$ cat config.mk
export PLATFORM = ihp-sg13g2
export DESIGN_NAME = credit_display_driver
export DESIGN_NICKNAME = d
export VERILOG_FILES = /design/src/rtl/credit_display_driver.sv
export SDC_FILE = /design/constraint.sdc
export NUM_CORES = 1
export LEC_CHECK = 0
export ABC_CLOCK_PERIOD_IN_PS = 4350
export BUFFER_PORTS_ARGS = -buffer_cell sg13g2_buf_4
export CAP_MARGIN = 20
export CORE_MARGIN = 35
export CORE_UTILIZATION = 50
export DETAILED_ROUTE_END_ITERATION = 8
export PLACE_DENSITY = 0.7
export SYNTH_ARGS = -nofsm -noshare
export SYNTH_HDL_FRONTEND = slang
export SYNTH_SLANG_ARGS = --single-unit
$ cat constraint.sdc
create_clock -name clk -period 4.35 [get_ports clk]
set_input_delay 0.87 -clock clk [delete_from_list [all_inputs] [get_ports clk]]
set_output_delay 0.87 -clock clk [all_outputs]
set_load 0.02 [all_outputs]
$ cat src/rtl/credit_display_driver.sv
// credit_display_driver: converts binary credits to BCD with a double-dabble engine and scans them onto a 5-digit active-low 7-segment display
// Ports: clk, reset (async, active-high); win_credits/is_win and total_credits/is_total are one-cycle capture strobes;
//        select is the active-low one-hot digit enable (bit 0 ones .. bit 3 thousands, bit 4 mode letter);
//        seven_segment_output is {g,f,e,d,c,b,a} active-low; busy = converter not idle; win_active = WIN display mode.
// Option: define CREDIT_WIN_BLINK_EN to blink the win digits with a BLINK_DIV-cycle half-period.
module credit_display_driver #(
  parameter int unsigned SCAN_DIV  = 25500,
  parameter int unsigned WIN_HOLD  = 76500000,
  parameter int unsigned BLINK_DIV = 6375000
) (
  input  logic        clk,
  input  logic        reset,
  input  logic [11:0] win_credits,
  input  logic        is_win,
  input  logic [11:0] total_credits,
  input  logic        is_total,
  output logic [4:0]  select,
  output logic [6:0]  seven_segment_output,
  output logic        busy,
  output logic        win_active
);
  localparam int SW = $clog2(SCAN_DIV + 1);
  localparam int HW = $clog2(WIN_HOLD + 1);
  localparam logic [SW-1:0] SCAN_LAST = SW'(SCAN_DIV - 1);
  localparam logic [HW-1:0] HOLD = HW'(WIN_HOLD);
  if (SCAN_DIV == 0 || WIN_HOLD == 0 || BLINK_DIV == 0) begin : g_bad_param
    $error("credit_display_driver: SCAN_DIV, WIN_HOLD and BLINK_DIV must be nonzero");
  end
  typedef enum logic [1:0] {IDLE, CONVERT, WRITE} state_t;
  state_t state, next_state;
  logic [11:0] win_bin, total_bin;
  logic pend_win, pend_total, cur_win, start, done, blink, blank;
  logic [27:0] shreg, adj;
  logic [3:0] bit_cnt, digit;
  logic [15:0] win_bcd, total_bcd, shown;
  logic [HW-1:0] hold_cnt;
  logic [SW-1:0] scan_cnt;
  logic [2:0] idx;
  logic [6:0] seg_next;
  function automatic logic [6:0] seg7(input logic [3:0] d);
    case (d)
      4'd0: seg7 = 7'b1000000;
      4'd1: seg7 = 7'b1111001;
      4'd2: seg7 = 7'b0100100;
      4'd3: seg7 = 7'b0110000;
      4'd4: seg7 = 7'b0011001;
      4'd5: seg7 = 7'b0010010;
      4'd6: seg7 = 7'b0000010;
      4'd7: seg7 = 7'b1111000;
      4'd8: seg7 = 7'b0000000;
      4'd9: seg7 = 7'b0010000;
      default: seg7 = 7'b1111111;
    endcase
  endfunction
  // The result is stored on the edge that leaves CONVERT; WRITE is the one-cycle settle before IDLE.
  always_comb begin
    start = state == IDLE && (pend_win || pend_total);
    done = state == CONVERT && bit_cnt == 4'd12;
    next_state = start ? CONVERT : done ? WRITE : state == WRITE ? IDLE : state;
  end
  always_comb begin
    adj = shreg;
    for (int i = 0; i < 4; i++)
      adj[12 + 4*i +: 4] = adj[12 + 4*i +: 4] >= 4'd5 ? adj[12 + 4*i +: 4] + 4'd3 : adj[12 + 4*i +: 4];
  end
  always_ff @(posedge clk or posedge reset)
    if (reset) state <= IDLE;
    else state <= next_state;
  // A strobe landing on the same edge as the load re-arms its pend flag, so the newer value is converted next.
  always_ff @(posedge clk or posedge reset) begin
    if (reset) begin
      win_bin <= '0;
      total_bin <= '0;
      pend_win <= 1'b0;
      pend_total <= 1'b0;
      cur_win <= 1'b0;
      shreg <= '0;
      bit_cnt <= '0;
      win_bcd <= '0;
      total_bcd <= '0;
    end else begin
      if (is_win) win_bin <= win_credits;
      if (is_total) total_bin <= total_credits;
      pend_win <= is_win || (pend_win && !start);
      pend_total <= is_total || (pend_total && !(start && !pend_win));
      if (start) begin
        shreg <= {16'd0, pend_win ? win_bin : total_bin};
        cur_win <= pend_win;
        bit_cnt <= '0;
      end else if (state == CONVERT && !done) begin
        shreg <= {adj[26:0], 1'b0};
        bit_cnt <= bit_cnt + 4'd1;
      end
      if (done && cur_win) win_bcd <= shreg[27:12];
      if (done && !cur_win) total_bcd <= shreg[27:12];
    end
  end
  always_ff @(posedge clk or posedge reset)
    if (reset) begin
      win_active <= 1'b0;
      hold_cnt <= '0;
    end else if (done && cur_win) begin
      win_active <= 1'b1;
      hold_cnt <= HOLD;
    end else if (win_active) begin
      hold_cnt <= hold_cnt - HW'(1);
      if (hold_cnt == HW'(1)) win_active <= 1'b0;
    end
  always_ff @(posedge clk or posedge reset)
    if (reset) begin
      scan_cnt <= '0;
      idx <= '0;
    end else if (scan_cnt == SCAN_LAST) begin
      scan_cnt <= '0;
      idx <= idx == 3'd4 ? 3'd0 : idx + 3'd1;
    end else begin
      scan_cnt <= scan_cnt + SW'(1);
    end
`ifdef CREDIT_WIN_BLINK_EN
  localparam int BW = $clog2(BLINK_DIV + 1);
  localparam logic [BW-1:0] BLINK_LAST = BW'(BLINK_DIV - 1);
  logic [BW-1:0] blink_cnt;
  always_ff @(posedge clk or posedge reset)
    if (reset) begin
      blink_cnt <= '0;
      blink <= 1'b0;
    end else if (blink_cnt == BLINK_LAST) begin
      blink_cnt <= '0;
      blink <= ~blink;
    end else begin
      blink_cnt <= blink_cnt + BW'(1);
    end
`else
  assign blink = 1'b0;
`endif
  always_comb begin
    shown = win_active ? win_bcd : total_bcd;
    digit = shown[{idx[1:0], 2'b00} +: 4];
    blank = (win_active && blink) || (idx == 3'd3 && shown[15:12] == 4'd0) ||
            (idx == 3'd2 && shown[15:8] == 8'd0) || (idx == 3'd1 && shown[15:4] == 12'd0);
    seg_next = idx == 3'd4 ? (win_active ? 7'b0001100 : 7'b0000111) : blank ? 7'b1111111 : seg7(digit);
  end
  always_ff @(posedge clk or posedge reset)
    if (reset) begin
      select <= 5'b11111;
      seven_segment_output <= 7'b1111111;
    end else begin
      select <= ~(5'b00001 << idx);
      seven_segment_output <= seg_next;
    end
  assign busy = state != IDLE;
endmodule

$ cat ihp-sg13g2_excerpts/config.mk
# From ihp-sg13g2/config.mk (excerpt)
# A value set with ?= is a default, which the design's own settings replace.
export DONT_USE_CELLS += \
sg13g2_lgcp_1 \
sg13g2_sighold \
sg13g2_slgcp_1 \
sg13g2_dfrbp_2
export IO_PLACER_V ?= Metal2
export IO_PLACER_H ?= Metal3
export MIN_ROUTING_LAYER    ?= Metal2
export MAX_ROUTING_LAYER    ?= Metal5
$ cat ihp-sg13g2_excerpts/tech.lef
# From ihp-sg13g2/lef/sg13g2_tech.lef (excerpt)
LAYER Metal2
  TYPE ROUTING ;
  DIRECTION VERTICAL ;
  PITCH 0.48 ;
  WIDTH 0.20 ;
END Metal2
LAYER Metal3
  TYPE ROUTING ;
  DIRECTION HORIZONTAL ;
  PITCH 0.42 ;
  WIDTH 0.20 ;
END Metal3
LAYER Metal4
  TYPE ROUTING ;
  DIRECTION VERTICAL ;
  PITCH 0.48 ;
  WIDTH 0.20 ;
END Metal4
LAYER Metal5
  TYPE ROUTING ;
  DIRECTION HORIZONTAL ;
  PITCH 0.42 ;
  WIDTH 0.20 ;
END Metal5
# From ihp-sg13g2/lef/sg13g2_stdcell.lef (excerpt)
SITE CoreSite
  CLASS CORE ;
  SIZE 0.48 BY 3.78 ;
END CoreSite
$ cat ihp-sg13g2_excerpts/setRC.tcl
# From ihp-sg13g2/setRC.tcl (excerpt)
# Resistance in kohm and capacitance in pF, per um of wire. Final timing uses extracted values instead.
set_layer_rc -layer Metal2 -resistance 2.53519E-03 -capacitance 1.69121E-04
set_layer_rc -layer Metal3 -resistance 1.54329E-03 -capacitance 1.82832E-04
set_layer_rc -layer Metal4 -resistance 6.31424E-04 -capacitance 1.66454E-04
set_layer_rc -layer Metal5 -resistance 6.84051E-04 -capacitance 8.57431E-05
set_wire_rc -signal -resistance 2.07259E-03 -capacitance 1.73072E-04
set_wire_rc -clock -resistance 2.48603E-03 -capacitance 1.44812E-04
$ cat ihp-sg13g2_excerpts/cells.lib
/* Excerpt of the cell library that the flow read, with its values unchanged. It holds, for a
   selection of cell families, the type with the most instances after synthesis of run 1. It also
   covers part of the worst setup path after synthesis of run 1. Some of that path's arcs have their
   delay table, with only the index points near the path's slews and loads. Where several tables fit
   an arc's edges, the slowest sets its delay; tables that set no delay on this path are left out.
   Other cells, attributes and tables are omitted. */
/* ihp-sg13g2/lib/sg13g2_stdcell_typ_1p20V_25C.lib */
library (sg13g2_stdcell_typ_1p20V_25C) {
  delay_model : table_lookup;
  capacitive_load_unit (1,pf);
  leakage_power_unit : "1pW";
  time_unit : "1ns";
  voltage_unit : "1V";
  nom_temperature : 25;
  nom_voltage : 1.2;
  operating_conditions (sg13g2_stdcell_typ_1p20V_25C) {
    process : 1;
    temperature : 25;
    voltage : 1.2;
  }
  lu_table_template (TIMING_DELAY_7x7ds1) {
    variable_1 : input_net_transition;
    variable_2 : total_output_net_capacitance;
  }
  cell (sg13g2_buf_1) {
    area : 7.2576;
    pin (X) {
      direction : "output";
      function : "A";
      max_capacitance : 0.3;
      timing () {
        related_pin : "A";
        timing_sense : positive_unate;
        timing_type : combinational;
        cell_rise (TIMING_DELAY_7x7ds1) {
          index_1 ("0.0186, 0.0966");
          index_2 ("0.039, 0.0648, 0.108");
          values ( \
            "0.158891, 0.230819, 0.350969", \
            "0.192875, 0.26469, 0.385024" \
          );
        }
      }
    }
    pin (A) {
      direction : "input";
      capacitance : 0.00226339;
    }
  }
  cell (sg13g2_dfrbpq_1) {
    area : 48.9888;
    cell_leakage_power : 510.516;
    pin (Q) {
      direction : "output";
      function : "IQ";
      max_capacitance : 0.3;
    }
    pin (CLK) {
      direction : "input";
      capacitance : 0.00276968;
    }
    pin (D) {
      direction : "input";
      capacitance : 0.00141962;
    }
    pin (RESET_B) {
      direction : "input";
      capacitance : 0.00508666;
    }
    ff (IQ,IQN) {
      clear : "RESET_B'";
      clocked_on : "CLK";
      next_state : "D";
    }
  }
  cell (sg13g2_mux2_1) {
    area : 18.144;
    cell_leakage_power : 246.339;
    pin (X) {
      direction : "output";
      function : "(!S*A0)+(S*A1)";
      max_capacitance : 0.3;
      timing () {
        related_pin : "S";
        timing_sense : negative_unate;
        timing_type : combinational;
        when : "(A0 * !A1)";
        cell_fall (TIMING_DELAY_7x7ds1) {
          index_1 ("0.0966, 0.174, 0.3294");
          index_2 ("0.001, 0.0234");
          values ( \
            "0.171992, 0.237997", \
            "0.193266, 0.259153", \
            "0.223782, 0.289763" \
          );
        }
      }
    }
    pin (A0) {
      direction : "input";
      capacitance : 0.00278055;
    }
    pin (A1) {
      direction : "input";
      capacitance : 0.00288461;
    }
    pin (S) {
      direction : "input";
      capacitance : 0.00505031;
    }
  }
  cell (sg13g2_nor2_1) {
    area : 7.2576;
    cell_leakage_power : 82.9235;
    pin (Y) {
      direction : "output";
      function : "!(A+B)";
      max_capacitance : 0.3;
    }
    pin (A) {
      direction : "input";
      capacitance : 0.00304068;
    }
    pin (B) {
      direction : "input";
      capacitance : 0.00291906;
    }
  }
}
* After elaboration in Yosys (flattened, before gate mapping)
Memory sizes are Yosys's and may differ from the RTL's. Cells that the tools add are included.
Word-level totals: flip-flop bits (word level) 151, bits in latches 0, memory bits (writable) 0, bits in read-only memories 112, input bits 28, output and inout port bits 14, word-level logic and storage cells 93, memories 1
Memory list:
- (no name shown) | words 16, bits a word 7, rd ports 1, clocked after Yosys merged registers in 0, wr ports 0, RTL line 41 | case (d)
Operators by class: add/sub/neg operators 8, $mul 0, div/mod/pow operators 0, order comparisons 4, equal/unequal tests 9, shift operators 2, muxes and demuxes 23, bitwise logic cells 1, reduce and logical (&&, ||, !) cells 29
Operator list (number):
- 2-to-1 mux 28 bit | 2
- 2-to-1 mux 27 bit | 2
- equality test 27 x 1 -> 1 bit (second input constant) | 1
- subtractor 27 x 1 -> 27 bit (second input constant) | 1
- 2-to-1 mux 4 bit | 6
- greater-or-equal comparator 4 x 3 -> 1 bit (second input constant) | 4
- 2-to-1 mux 16 bit | 1
- variable part select 16 x 5 -> 4 bit | 1
- adder 15 x 1 -> 15 bit (second input constant) | 1
- equality test 15 bit (second input constant) | 1
- 2-to-1 mux 15 bit | 1
- 2-to-1 mux 7 bit | 2
- adder 4 x 2 -> 4 bit (second input constant) | 3
- logical NOT 12 bit | 1
- 2-to-1 mux 12 bit | 1
- logical AND 1 bit | 11
- logical NOT 8 bit | 1
- equality test 3 x 2 -> 1 bit (second input constant) | 2
- 2-to-1 mux 2 bit | 3
- 2-to-1 mux 3 bit | 2
- nonzero test 2 bit | 3
- logical NOT 1 bit | 5
- logical OR 1 bit | 5
- NOT 5 bit | 1
- other kinds (13) | 15

* Logic depth before layout (Yosys ltp)
Gate-level depths: netlist of run 1.
depth in word-level cells 7, mapped depth 9, gate-level depth less buffers 6

* Worst setup path after synthesis of run 1
OpenSTA, ideal clock, no wires.
kind input to register, start point input is_win, end point register win_bin[0], library setup time 122 ps, arrival 1248 ps, required time 4228 ps, setup slack 2980 ps, stages 2, path buffers 1, cells stage by stage buf_1 -> mux2_1
RTL lines:
- start, declared | RTL line 14 | input logic is_win,
- end signal, assigned | RTL line 82 | if (is_win) win_bin <= win_credits;
- end, declared | RTL line 31 | logic [11:0] win_bin, total_bin;
No word-level cell between the ends.

* Cells and area after synthesis of run 1, for the excerpt's cell types
Cells by type:
- dfrbpq_1 | number 151, area 7397.3 um2
- mux2_1 | number 81, area 1469.7 um2
- nor2_1 | number 61, area 442.7 um2
- buf_1 | number 33, area 239.5 um2
- types not in the excerpt (30) | number 340, area 3484.9 um2
- all cells | number 666, area 13034.1 um2

* Worst setup path after synthesis of run 1, arc by arc
OpenSTA, ideal clock, no wires.
Launch: kind input to register, input arrival 0.8700 ns
Arcs:
- buf_1 | timing arc A->X, edges rise->rise, input transition 0.0000 ns, output load 0.0486 pF, cell delay 0.1775 ns
- mux2_1 | timing arc S->X, edges rise->fall, input transition 0.2052 ns, output load 0.0014 pF, cell delay 0.2006 ns
End of the path: arrival 1.2481 ns, required time 4.2284 ns, setup slack 2.9802 ns

==> flow_summary_export.csv, run 1 <==
group,metric,value,unit
sta,fin_ws,2450,ps
sta,rsz0062_at_grt,"false",
synthesis,yosysTopAreaCell,"dfrbpq_1",
drt,routed_via_density,6.35,
clock_network,cts_hold_buf,0,
placement,dpl.hpwl,15100,um
sta,min_period,1900,ps
clock_network,clk_path_buf_depth,3,
clock_network,cts_made_buffers,49,
drt,wl,20500,um
floorplanning,die_h,231,um
critical_path,cp.depth,7,
final_layout,nets,794,
job,cap_violations,0,
critical_path,reg2regPathDepth,8,
synthesis,synthXorXnorAreaFrac,0.0423,
synthesis,syn_area_per_cell,19.6,sq um
worst_hold_path,min_from,"scan_cnt[11]$_DFF_PP0_",
synthesis,synth_most_common_cell,"dfrbpq_1",
grt,grt_overflow_total,0,
critical_path,crit_top_cell,"buf_1",
run_status,status,"finished with violations",
floorplanning,io_pins,42,
placement,dp.cells,715,
floorplanning,die_w,231,um
power_and_ir_drop,p_leak,728,nW
synthesis,synthTopCellsByArea,"dfrbpq_1 (57%), mux2_1 (11%), nor2_1 (3.4%)",
critical_path,timing.critical_path.buf_inv,7,
final_layout,drive_above_1_share,0.128,
critical_path,cp_cell_sequence,"buf_4 > inv_1 > buf_1 > buf_1 > buf_1 > buf_1 > buf_1",
critical_path,rr_startpoint,"win_active$_DFF_PP0_",
synthesis,muxShareOfSynthArea,0.127,
grt,grt_pass1_wl,33200,um
clock_network,cts_tree,"built",
clock_network,cts_htree_levels,5,
placement,port_buffers,41,
grt,grt_max_degree,17,
power_and_ir_drop,power_density,266,nW/um^2
placement,dpl_cell_area,13600,sq um
synthesis,synth_compound_area_frac,0.0658,
synthesis,synth_simple_gate_area_frac,0.150,
clock_network,cts_resized,0,
sta,max_slew.worst_pin.slew,318,ps
clock_network,path_clk_slew,20,ps
synthesis,ys_ff_latch,151,
floorplanning,fp-row-count,41,
floorplanning,core-area,25000,sq um
final_layout,design_area,15100,sq um
sta,maxSlewViolCount,0,
power_and_ir_drop,p_clk_frac,0.390,
synthesis,ys.flop_type,"dfrbpq_1",
worst_hold_path,hold_path.class,"reg2reg",
sta,timing.final.crit_share,0.436,
critical_path,crit_arrival,2080,ps
drt,firstDrtPassIters,4,
sta,drv_fanout,1,
synthesis,synth_cell_type_count,34,
clock_network,cts_setup_buffers,0,
final_layout,area_growth,16.1,%
sta,setup_viol,0,
floorplanning,start_util,0.521,
power_and_ir_drop,p_sw_frac,0.172,
grt,grt.total_usage,0.0511,
sta,fmax,527,MHz
power_and_ir_drop,p_sw,0.692,mW
worst_hold_path,min_path_cells,1,
grt,antenna_found_initial,0,
sta,finalHoldViolations,0,
power_and_ir_drop,seq_power_share,0.524,
sta,tns,0,ps
synthesis,syn_area,13000,sq um
sta,skew,9.62,ps
run_status,violations,"max-fanout violations",
floorplanning,num_tap_cells,0,
synthesis,syn-instance-count,666,
sta,hold_ws,292,ps
power_and_ir_drop,p_int,3.33,mW
grt,grt_pass1_vias,5106,
power_and_ir_drop,peakVddDrop,6.07,mV
sta,maxSlewHeadroom,0.873,
synthesis,seq_area_frac_synth,0.568,
power_and_ir_drop,combPwrFrac,0.086,
critical_path,cp-startpoint,"reset",
critical_path,start_kind,"input port",
clock_network,insertion_delay,370,ps
synthesis,yosys_warnings,1,
placement,gp_routability_congestion,0.508,
synthesis,synth_top_area_frac,0.568,
critical_path,path_delay_family,"buffers and inverters",
floorplanning,die-area,53600,sq um
critical_path,worst_setup_path_end_kind,"async pin",
critical_path,slowest_stage,"buf_1",
placement,pre_cts_slack,2060,ps
synthesis,syn_nets,694,
drt,ant_nets,0,
drt,first_iter_violations,183,
clock_network,cts_sinks,151,
synthesis,synth_comb_area_leader,"simple AND/OR/NAND/NOR gates",
final_layout,instances_no_fill,773,
drt,drc,0,
critical_path,critPathRequiredTime,4540,ps
critical_path,slowest_delay,250,ps
clock_network,cts_root_buffer,"buf_8",
final_layout,antenna_cells,0,
critical_path,critical_path_class,"in2async",
critical_path,cp_max_fo,8,
drt,vias,4908,
drt,routedWlPerCell,26.6,um
synthesis,synth_common_cells,"dfrbpq_1 (151), mux2_1 (81), nor2_1 (61)",
[per-layer routing]
layer   track usage  vias to the layer above  routed length, um
Metal5            0                        -                  0
Metal4     0.000473                        0                459
Metal3       0.0811                       93               8860
Metal2        0.127                     2225              11200
Metal1            -                     2590                  -
[sequential cells by signal (all words and copies together) (netlist names), 5 cells and up]
| register | count |
|---|---|
| hold_cnt | 27 |
| scan_cnt | 15 |
| select | 5 |
| seven_segment_output | 7 |
| shreg | 28 |
| total_bcd | 16 |
| total_bin | 12 |
| win_bcd | 16 |
| win_bin | 12 |
[layout by cell type, fill, tap and decap left out, types with 2 or more instances in the layout]
master	instances
dfrbpq_1	151
mux2_1	81
nor2_1	61
buf_1	55
nand2_1	52
o21ai_1	45
buf_4	41
inv_1	39
buf_8	33
a21oi_1	26
nand2b_1	21
xor2_1	20
nor3_1	18
nand3_1	18
xnor2_1	18
buf_16	16
a22oi_1	15
nor2b_1	9
nand4_1	8
or2_1	6
nor4_1	6
mux4_1	5
and2_1	5
or3_1	5
nor3_2	4
a21o_1	4
nand3b_1	2
and4_1	2
nor4_2	2
[power by group through the flow]
stage | Clock [mW] | Sequential [mW] | Combinational [mW]
after floorplan | 0 | 2.10 | 0.254
after global placement | 0 | 2.12 | 0.331
after detailed placement | 0 | 2.12 | 0.346
after CTS | 1.58 | 2.11 | 0.348
after global routing | 1.65 | 2.12 | 0.381
final | 1.57 | 2.11 | 0.346
[final cells by class]
cell class / instances / area (sq um)
clock buffer: 49 / 1500
sequential: 151 / 7400
multi-input combinational: 438 / 5030
timing repair buffer: 96 / 994
inverter: 30 / 163
fill: 1214 / 9860
clock inverter: 9 / 49.0
[per-stage QoR]
| stage | util | total power, mW |
|---|---|---|
| after floorplan | - | 2.36 |
| after global placement | 0.543 | 2.45 |
| after detailed placement | 0.543 | 2.47 |
| after CTS | 0.606 | 4.04 |
| after global routing | 0.606 | 4.15 |
| final | 0.606 | 4.02 |
[path summary, 6_finish.rpt]
check                                               endpoint  slack (ps)
min in group asynchronous            hold_cnt[9]$_DFFE_PP0P_         800
min reg2reg                           scan_cnt[11]$_DFF_PP0_         290
min                                   scan_cnt[11]$_DFF_PP0_         290
max reg2reg                seven_segment_output[3]$_DFF_PP1_        2610
max in group clk                                        busy        2480
max                                    shreg[12]$_DFFE_PP0P_        2450
[kinds of logic (layout without fill, tap and decap cells)]
group                     count (synthesis)  after routing
DFF                                     151            151
AOI/OAI and AO/OA                        90             90
muxes                                    86             86
buffers and inverters                    77            184
and+or+nand+nor                         224            224
xor gates and xnor gates                 38             38
(Power assumes the default switching activity.)
==> inputs of run 2 (changes only) <==
--- a/config.mk
+++ b/config.mk
@@ -5,13 +5,13 @@
 export SDC_FILE = /design/constraint.sdc
 export NUM_CORES = 1
 export LEC_CHECK = 0
-export ABC_CLOCK_PERIOD_IN_PS = 4350
+export ABC_CLOCK_PERIOD_IN_PS = 1700
 export BUFFER_PORTS_ARGS = -buffer_cell sg13g2_buf_4
 export CAP_MARGIN = 20
 export CORE_MARGIN = 35
 export CORE_UTILIZATION = 50
 export DETAILED_ROUTE_END_ITERATION = 8
-export PLACE_DENSITY = 0.7
+export PLACE_DENSITY = 0.73
 export SYNTH_ARGS = -nofsm -noshare
 export SYNTH_HDL_FRONTEND = slang
 export SYNTH_SLANG_ARGS = --single-unit
==> constraint.sdc (replaced) <==
create_clock -name clk -period 1.7 [get_ports clk]
set_input_delay 0.34 -clock clk [delete_from_list [all_inputs] [get_ports clk]]
set_output_delay 0.34 -clock clk [all_outputs]
set_load 0.02 [all_outputs]
==> run 2 against run 1 <==
  * Critical path type is now reg2reg
  * Clock-buffer cell count unchanged
  * Sequential share of layout area shrank 0.30 points
  * Sequential cell count stayed put
  * The run still ends with max-fanout violations unresolved
  * Cell count increased by 1.2%
==> flow_summary_export.csv, run 2 (synthesized netlist as in run 1, its figures left out) <==
group,metric,value,unit
critical_path,slowest_delay,290,ps
power_and_ir_drop,p_sw,1.74,mW
final_layout,largest_register,"shreg",
placement,gp_routability_congestion,0.521,
final_layout,antenna_cells,0,
power_and_ir_drop,fin_total_pwr,10.3,mW
sta,max_slew.worst_pin.slew,292,ps
clock_network,cts_sinks,151,
clock_network,cts_resized,0,
sta,fin_ws,206,ps
grt,grt_pass1_vias,5222,
clock_network,path_clk_slew,30,ps
power_and_ir_drop,combPwrFrac,0.086,
floorplanning,fp-row-count,41,
drt,firstDrtPassIters,4,
drt,routed_via_density,6.30,
placement,pre_cts_slack,225,ps
worst_hold_path,min_to,"total_bin[0]$_DFFE_PP0P_",
critical_path,critical_path_class,"reg2reg",
floorplanning,start_util,0.521,
clock_network,cts_root_buffer,"buf_8",
worst_hold_path,min_path_cells,2,
drt,metal4_wirelength,514,um
critical_path,reg2reg_setup_slack,210,ps
final_layout,final_cell_mix,"dfrbpq_1 (151), mux2_1 (81), nor2_1 (61)",
final_layout,final_core_util,0.609,
clock_network,cts_tree,"built",
final_layout,reg_top3,"shreg (28), hold_cnt (27)",
clock_network,cts_setup_buffers,0,
critical_path,slowest_stage,"mux4_1",
final_layout,nets,803,
final_layout,drive_above_1_share,0.137,
worst_hold_path,hold_path.class,"in2reg",
sta,fmax,669,MHz
power_and_ir_drop,seq_power_share,0.526,
critical_path,critPathRequiredTime,1940,ps
sta,setup_viol,0,
drt,vias,4928,
sta,maxSlewViolCount,0,
clock_network,insertion_delay,370,ps
clock_network,clk_path_buf_depth,3,
placement,dpl.hpwl,15000,um
drt,highest_layer,"Metal4",
sta,drv_fanout,1,
floorplanning,io_pins,42,
power_and_ir_drop,p_int,8.52,mW
floorplanning,core-area,25000,sq um
drt,wl,20200,um
sta,min_period,1490,ps
grt,grt.total_usage,0.0508,
critical_path,cp-startpoint,"win_active$_DFF_PP0_",
sta,maxSlewHeadroom,0.883,
drt,wl_metal2,10800,um
critical_path,start_kind,"register",
clock_network,cts_htree_levels,5,
critical_path,cp_cell_sequence,"buf_4 > buf_2 > mux2_1 > mux4_1 > nand2_1 > nand3_1 > nand3b_1 > o21ai_1",
critical_path,worst_setup_path_end_kind,"register",
sta,skew,5.79,ps
worst_hold_path,min_from,"total_credits[0]",
power_and_ir_drop,power_density,674,nW/um^2
power_and_ir_drop,p_clk_frac,0.388,
power_and_ir_drop,p_leak,725,nW
clock_network,cts_hold_buf,0,
grt,grt_overflow_total,0,
floorplanning,die_h,231,um
grt,antenna_found_initial,0,
critical_path,crit_arrival,1740,ps
sta,rsz0062_at_grt,"false",
run_status,status,"finished with violations",
critical_path,reg2regPathDepth,8,
sta,tns,0,ps
drt,routedWlPerCell,25.8,um
critical_path,r2r-end,"seven_segment_output[3]$_DFF_PP1_",
final_layout,largest_reg_flops,28,
placement,port_buffers,41,
sta,finalHoldViolations,0,
critical_path,cp_max_fo,8,
critical_path,rr_startpoint,"win_active$_DFF_PP0_",
sta,timing.final.crit_share,0.879,
clock_network,cts_made_buffers,49,
drt,first_iter_violations,274,
drt,metal3WireLength,8860,um
grt,grt_pass1_wl,33000,um
final_layout,area_growth,16.9,%
floorplanning,die_w,231,um
drt,drc,0,
floorplanning,die-area,53600,sq um
job,cap_violations,0,
power_and_ir_drop,peakVddDrop,8.11,mV
grt,grt_max_degree,17,
run_status,violations,"max-fanout violations",
floorplanning,num_tap_cells,0,
power_and_ir_drop,p_sw_frac,0.169,
drt,ant_nets,0,
final_layout,layout_commonest_cell,"dfrbpq_1",
==> run 2: changes by cell type in the layout (fill, tap and decap cells not counted), sizes merged <==
cell	before	now
buf	145	154
==> run 2: final cells by class <==
class                           instances  area [sq um]
Fill cell                            1213          9760
Sequential cell                       151          7400
Multi-Input combinational cell        438          5030
Clock buffer                           49          1500
Timing Repair Buffer                  105          1080
Inverter                               30           169
Clock inverter                          9          49.0
==> run 2: stage by stage <==
step | instance area (sq um) | std cells | hold WS [ps]
final | 15200 | 782 | 165
after global routing | 15200 | 782 | 135
after CTS | 15200 | 782 | 145
after detailed placement | 13700 | 724 | 282
after global placement | 13700 | 724 | 275
after floorplan | 13000 | 666 | 264
==> run 2: worst max path at each step <==
stage,end,slack (ps),cells after the start
2_1_floorplan,hold_cnt[21]$_DFFE_PP0P_,350,9
3_3_place_gp,seven_segment_output[3]$_DFF_PP1_,300,8
3_5_place_dp,seven_segment_output[3]$_DFF_PP1_,220,8
4_1_cts,seven_segment_output[3]$_DFF_PP1_,210,8
5_1_grt,seven_segment_output[3]$_DFF_PP1_,130,8
6_report,seven_segment_output[3]$_DFF_PP1_,210,8
==> run 2: metal layers <==
metal,global-route usage,vias up
Metal5,0,-
Metal4,0.000709,0
Metal3,0.0804,74
Metal2,0.126,2222
Metal1,-,2632
==> run 2: power by group through the flow <==
| stage | Clock [mW] | Sequential, mW | Combinational (mW) |
|---|---|---|---|
| final | 3.98 | 5.39 | 0.884 |
| after global routing | 4.19 | 5.42 | 0.966 |
| after CTS | 4.03 | 5.40 | 0.884 |
| after detailed placement | 0 | 5.43 | 0.876 |
| after global placement | 0 | 5.43 | 0.843 |
| after floorplan | 0 | 5.35 | 0.650 |
==> run 2: worst max-delay path: cells and delay by family (launching register included) <==
kind | cells | cell delay [ps]
buffers and inverters | 2 | 280
AOI/OAI and AO/OA | 1 | 80
DFF | 1 | 180
muxes | 2 | 480
and+or+nand+nor | 3 | 340
==> inputs of run 3 (changes only) <==
--- a/config.mk
+++ b/config.mk
@@ -5,6 +5,7 @@
 export SDC_FILE = /design/constraint.sdc
 export NUM_CORES = 1
 export LEC_CHECK = 0
+export ABC_AREA = 1
 export ABC_CLOCK_PERIOD_IN_PS = 1700
 export BUFFER_PORTS_ARGS = -buffer_cell sg13g2_buf_4
 export CAP_MARGIN = 20
==> run 3 against run 2 <==
  * Critical path type unchanged
  * Via count increased by 14%
  * The flow still finishes with violations (max-fanout violations)
  * Routed wire length up 5.7%
  * Global-route usage grew 0.25 points
==> flow_summary_export.csv, run 3 <==
group,metric,value,unit
drt,routedWlPerCell,22.1,um
clock_network,cts_htree_levels,5,
synthesis,synth_common_cells,"nand2_1 (161), dfrbpq_1 (151), inv_1 (121)",
final_layout,largest_reg_flops,28,
final_layout,drive_above_1_share,0.106,
sta,hold_ws,138,ps
grt,grt_pass1_wl,34600,um
synthesis,yosys_warnings,1,
sta,skew,5.27,ps
sta,tns,0,ps
clock_network,cts_sinks,151,
critical_path,reg2regPathDepth,8,
final_layout,design_area,15400,sq um
placement,dp.cells,908,
sta,finalHoldViolations,0,
sta,setup_viol,0,
worst_hold_path,min_from,"total_credits[1]",
synthesis,synth_comb_area_leader,"simple AND/OR/NAND/NOR gates",
sta,drv_fanout,1,
final_layout,instances_no_fill,966,
sta,timing.final.crit_share,0.896,
final_layout,largest_register,"shreg",
clock_network,cts_tree,"built",
drt,ant_nets,0,
synthesis,synth_cell_type_count,32,
synthesis,syn_area,13000,sq um
synthesis,synth_most_common_cell,"nand2_1",
synthesis,yosysTopAreaCell,"dfrbpq_1",
grt,grtUsagemetal3,0.0876,
worst_hold_path,hold_path.class,"in2reg",
sta,fin_ws,177,ps
clock_network,cts_resized,0,
floorplanning,die_w,231,um
final_layout,antenna_cells,0,
run_status,violations,"max-fanout violations",
synthesis,syn_nets,852,
job,cap_violations,0,
critical_path,cp-endpoint,"shreg[21]$_DFFE_PP0P_",
floorplanning,fp-row-count,41,
placement,port_buffers,41,
synthesis,synth_simple_gate_area_frac,0.221,
sta,fmax,656,MHz
synthesis,muxShareOfSynthArea,0.0196,
drt,wl_metal2,11300,um
critical_path,rr_startpoint,"bit_cnt[0]$_DFFE_PP0P_",
power_and_ir_drop,peakVddDrop,8.51,mV
final_layout,nets,987,
drt,wl,21300,um
drt,routed_via_density,5.83,
placement,pre_cts_slack,187,ps
grt,grt_overflow_total,0,
drt,first_iter_violations,256,
synthesis,ys_ff_latch,151,
sta,max_slew.worst_pin.slew,319,ps
critical_path,critPathRequiredTime,1930,ps
critical_path,critical_path_class,"reg2reg",
grt,antenna_found_initial,0,
sta,min_period,1520,ps
floorplanning,io_pins,42,
final_layout,final_cell_mix,"nand2_1 (161), dfrbpq_1 (151), inv_1 (129)",
placement,dpl.hpwl,16000,um
grt,grt_use_metal4,0,
clock_network,path_clk_slew,30,ps
drt,drc,0,
grt,grt_max_degree,17,
floorplanning,die-area,53400,sq um
power_and_ir_drop,p_int,8.45,mW
clock_network,cts_hold_buf,0,
floorplanning,num_tap_cells,0,
grt,use_metal2,0.129,
critical_path,r2r-end,"shreg[21]$_DFFE_PP0P_",
synthesis,synthXorXnorAreaFrac,0.00784,
final_layout,reg_top3,"shreg (28), hold_cnt (27)",
sta,maxSlewViolCount,0,
drt,metal4_wirelength,361,um
critical_path,cp-startpoint,"bit_cnt[0]$_DFFE_PP0P_",
drt,firstDrtPassIters,4,
critical_path,worst_setup_path_end_kind,"register",
synthesis,synthTopCellsByArea,"dfrbpq_1 (57%), nand2_1 (9.0%), o21ai_1 (6.6%)",
drt,metal3WireLength,9600,um
power_and_ir_drop,p_sw,1.80,mW
placement,gp_routability_congestion,0.509,
synthesis,seq_area_frac_synth,0.571,
clock_network,clk_path_buf_depth,3,
power_and_ir_drop,p_clk_frac,0.391,
final_layout,area_growth,18.7,%
synthesis,syn-instance-count,824,
critical_path,start_kind,"register",
floorplanning,core-area,24900,sq um
power_and_ir_drop,p_leak,699,nW
final_layout,layout_commonest_cell,"nand2_1",
power_and_ir_drop,fin_total_pwr,10.3,mW
power_and_ir_drop,combPwrFrac,0.085,
critical_path,crit_arrival,1750,ps
power_and_ir_drop,power_density,667,nW/um^2
placement,dpl_cell_area,13800,sq um
clock_network,insertion_delay,370,ps
floorplanning,die_h,231,um
power_and_ir_drop,seq_power_share,0.524,
critical_path,reg2reg_setup_slack,180,ps
critical_path,cp_max_fo,8,
clock_network,cts_root_buffer,"buf_8",
sta,rsz0062_at_grt,"false",
drt,vias,5627,
sta,maxSlewHeadroom,0.873,
grt,top_usage_layer,"Metal2",
run_status,status,"finished with violations",
synthesis,ys.flop_type,"dfrbpq_1",
synthesis,synth_top_area_frac,0.571,
final_layout,final_core_util,0.617,
clock_network,cts_made_buffers,49,
floorplanning,start_util,0.520,
power_and_ir_drop,p_sw_frac,0.175,
grt,grt.total_usage,0.0533,
clock_network,cts_setup_buffers,0,
synthesis,synth_compound_area_frac,0.110,
synthesis,syn_area_per_cell,15.7,sq um
grt,grt_pass1_vias,5790,
[run 3: changes by cell type after synthesis, sizes merged, moves of 12 or more]
cell / previous run / this run
o21ai: 45 / 94
a21oi: 26 / 44
nand2: 53 / 163
xor2: 20 / 1
inv: 30 / 121
xnor2: 18 / 6
mux2: 81 / 14
buf: 47 / 30
nand3: 18 / 47
[run 3: cells by family (layout without fill, tap and decap cells)]
family          after synthesis  in the layout
xor+xnor                      7              7
compound gates              152            152
mux                          14             14
simple gates                349            349
buf+inv                     151            293
flops                       151            151
[run 3: layout make-up]
type | instances | area, sq um
multi-input combinational | 522 | 4640
inverter | 121 | 664
fill | 1256 | 9540
timing repair buffer | 114 | 1130
sequential | 151 | 7400
clock buffer | 49 | 1500
clock inverter | 9 | 49.0
[run 3: per-layer routing]
layer / part of all wire / vias up
Metal1: - / 3067
Metal2: 0.53 / 2485
Metal3: 0.45 / 75
Metal4: 0.017 / 0
Metal5: 0 / -
[run 3: worst min-delay path by stage]
stage                                to  slack [ps]  cells after the start
2_1_floorplan    scan_cnt[11]$_DFF_PP0_         260                      1
3_3_place_gp     scan_cnt[11]$_DFF_PP0_         270                      1
3_5_place_dp     scan_cnt[11]$_DFF_PP0_         280                      1
4_1_cts        total_bin[3]$_DFFE_PP0P_         120                      3
5_1_grt        total_bin[5]$_DFFE_PP0P_         110                      3
6_report       total_bin[1]$_DFFE_PP0P_         140                      3
[run 3: power groups by stage]
stage | Clock (mW) | Combinational (mW) | Sequential [mW]
CTS | 4.06 | 0.879 | 5.38
floorplan | 0 | 0.591 | 5.38
global placement | 0 | 0.854 | 5.41
global route | 4.23 | 0.996 | 5.40
detailed placement | 0 | 0.873 | 5.41
finish | 4.01 | 0.869 | 5.37
[run 3: critical path: stages (launching register included)]
cell and delay (ps):
dfrbpq_1 210, nor4_1 230, inv_1 80, nand2_1 80
inv_1 120, nor2_2 160, inv_1 180, buf_1 190
o21ai_1 130
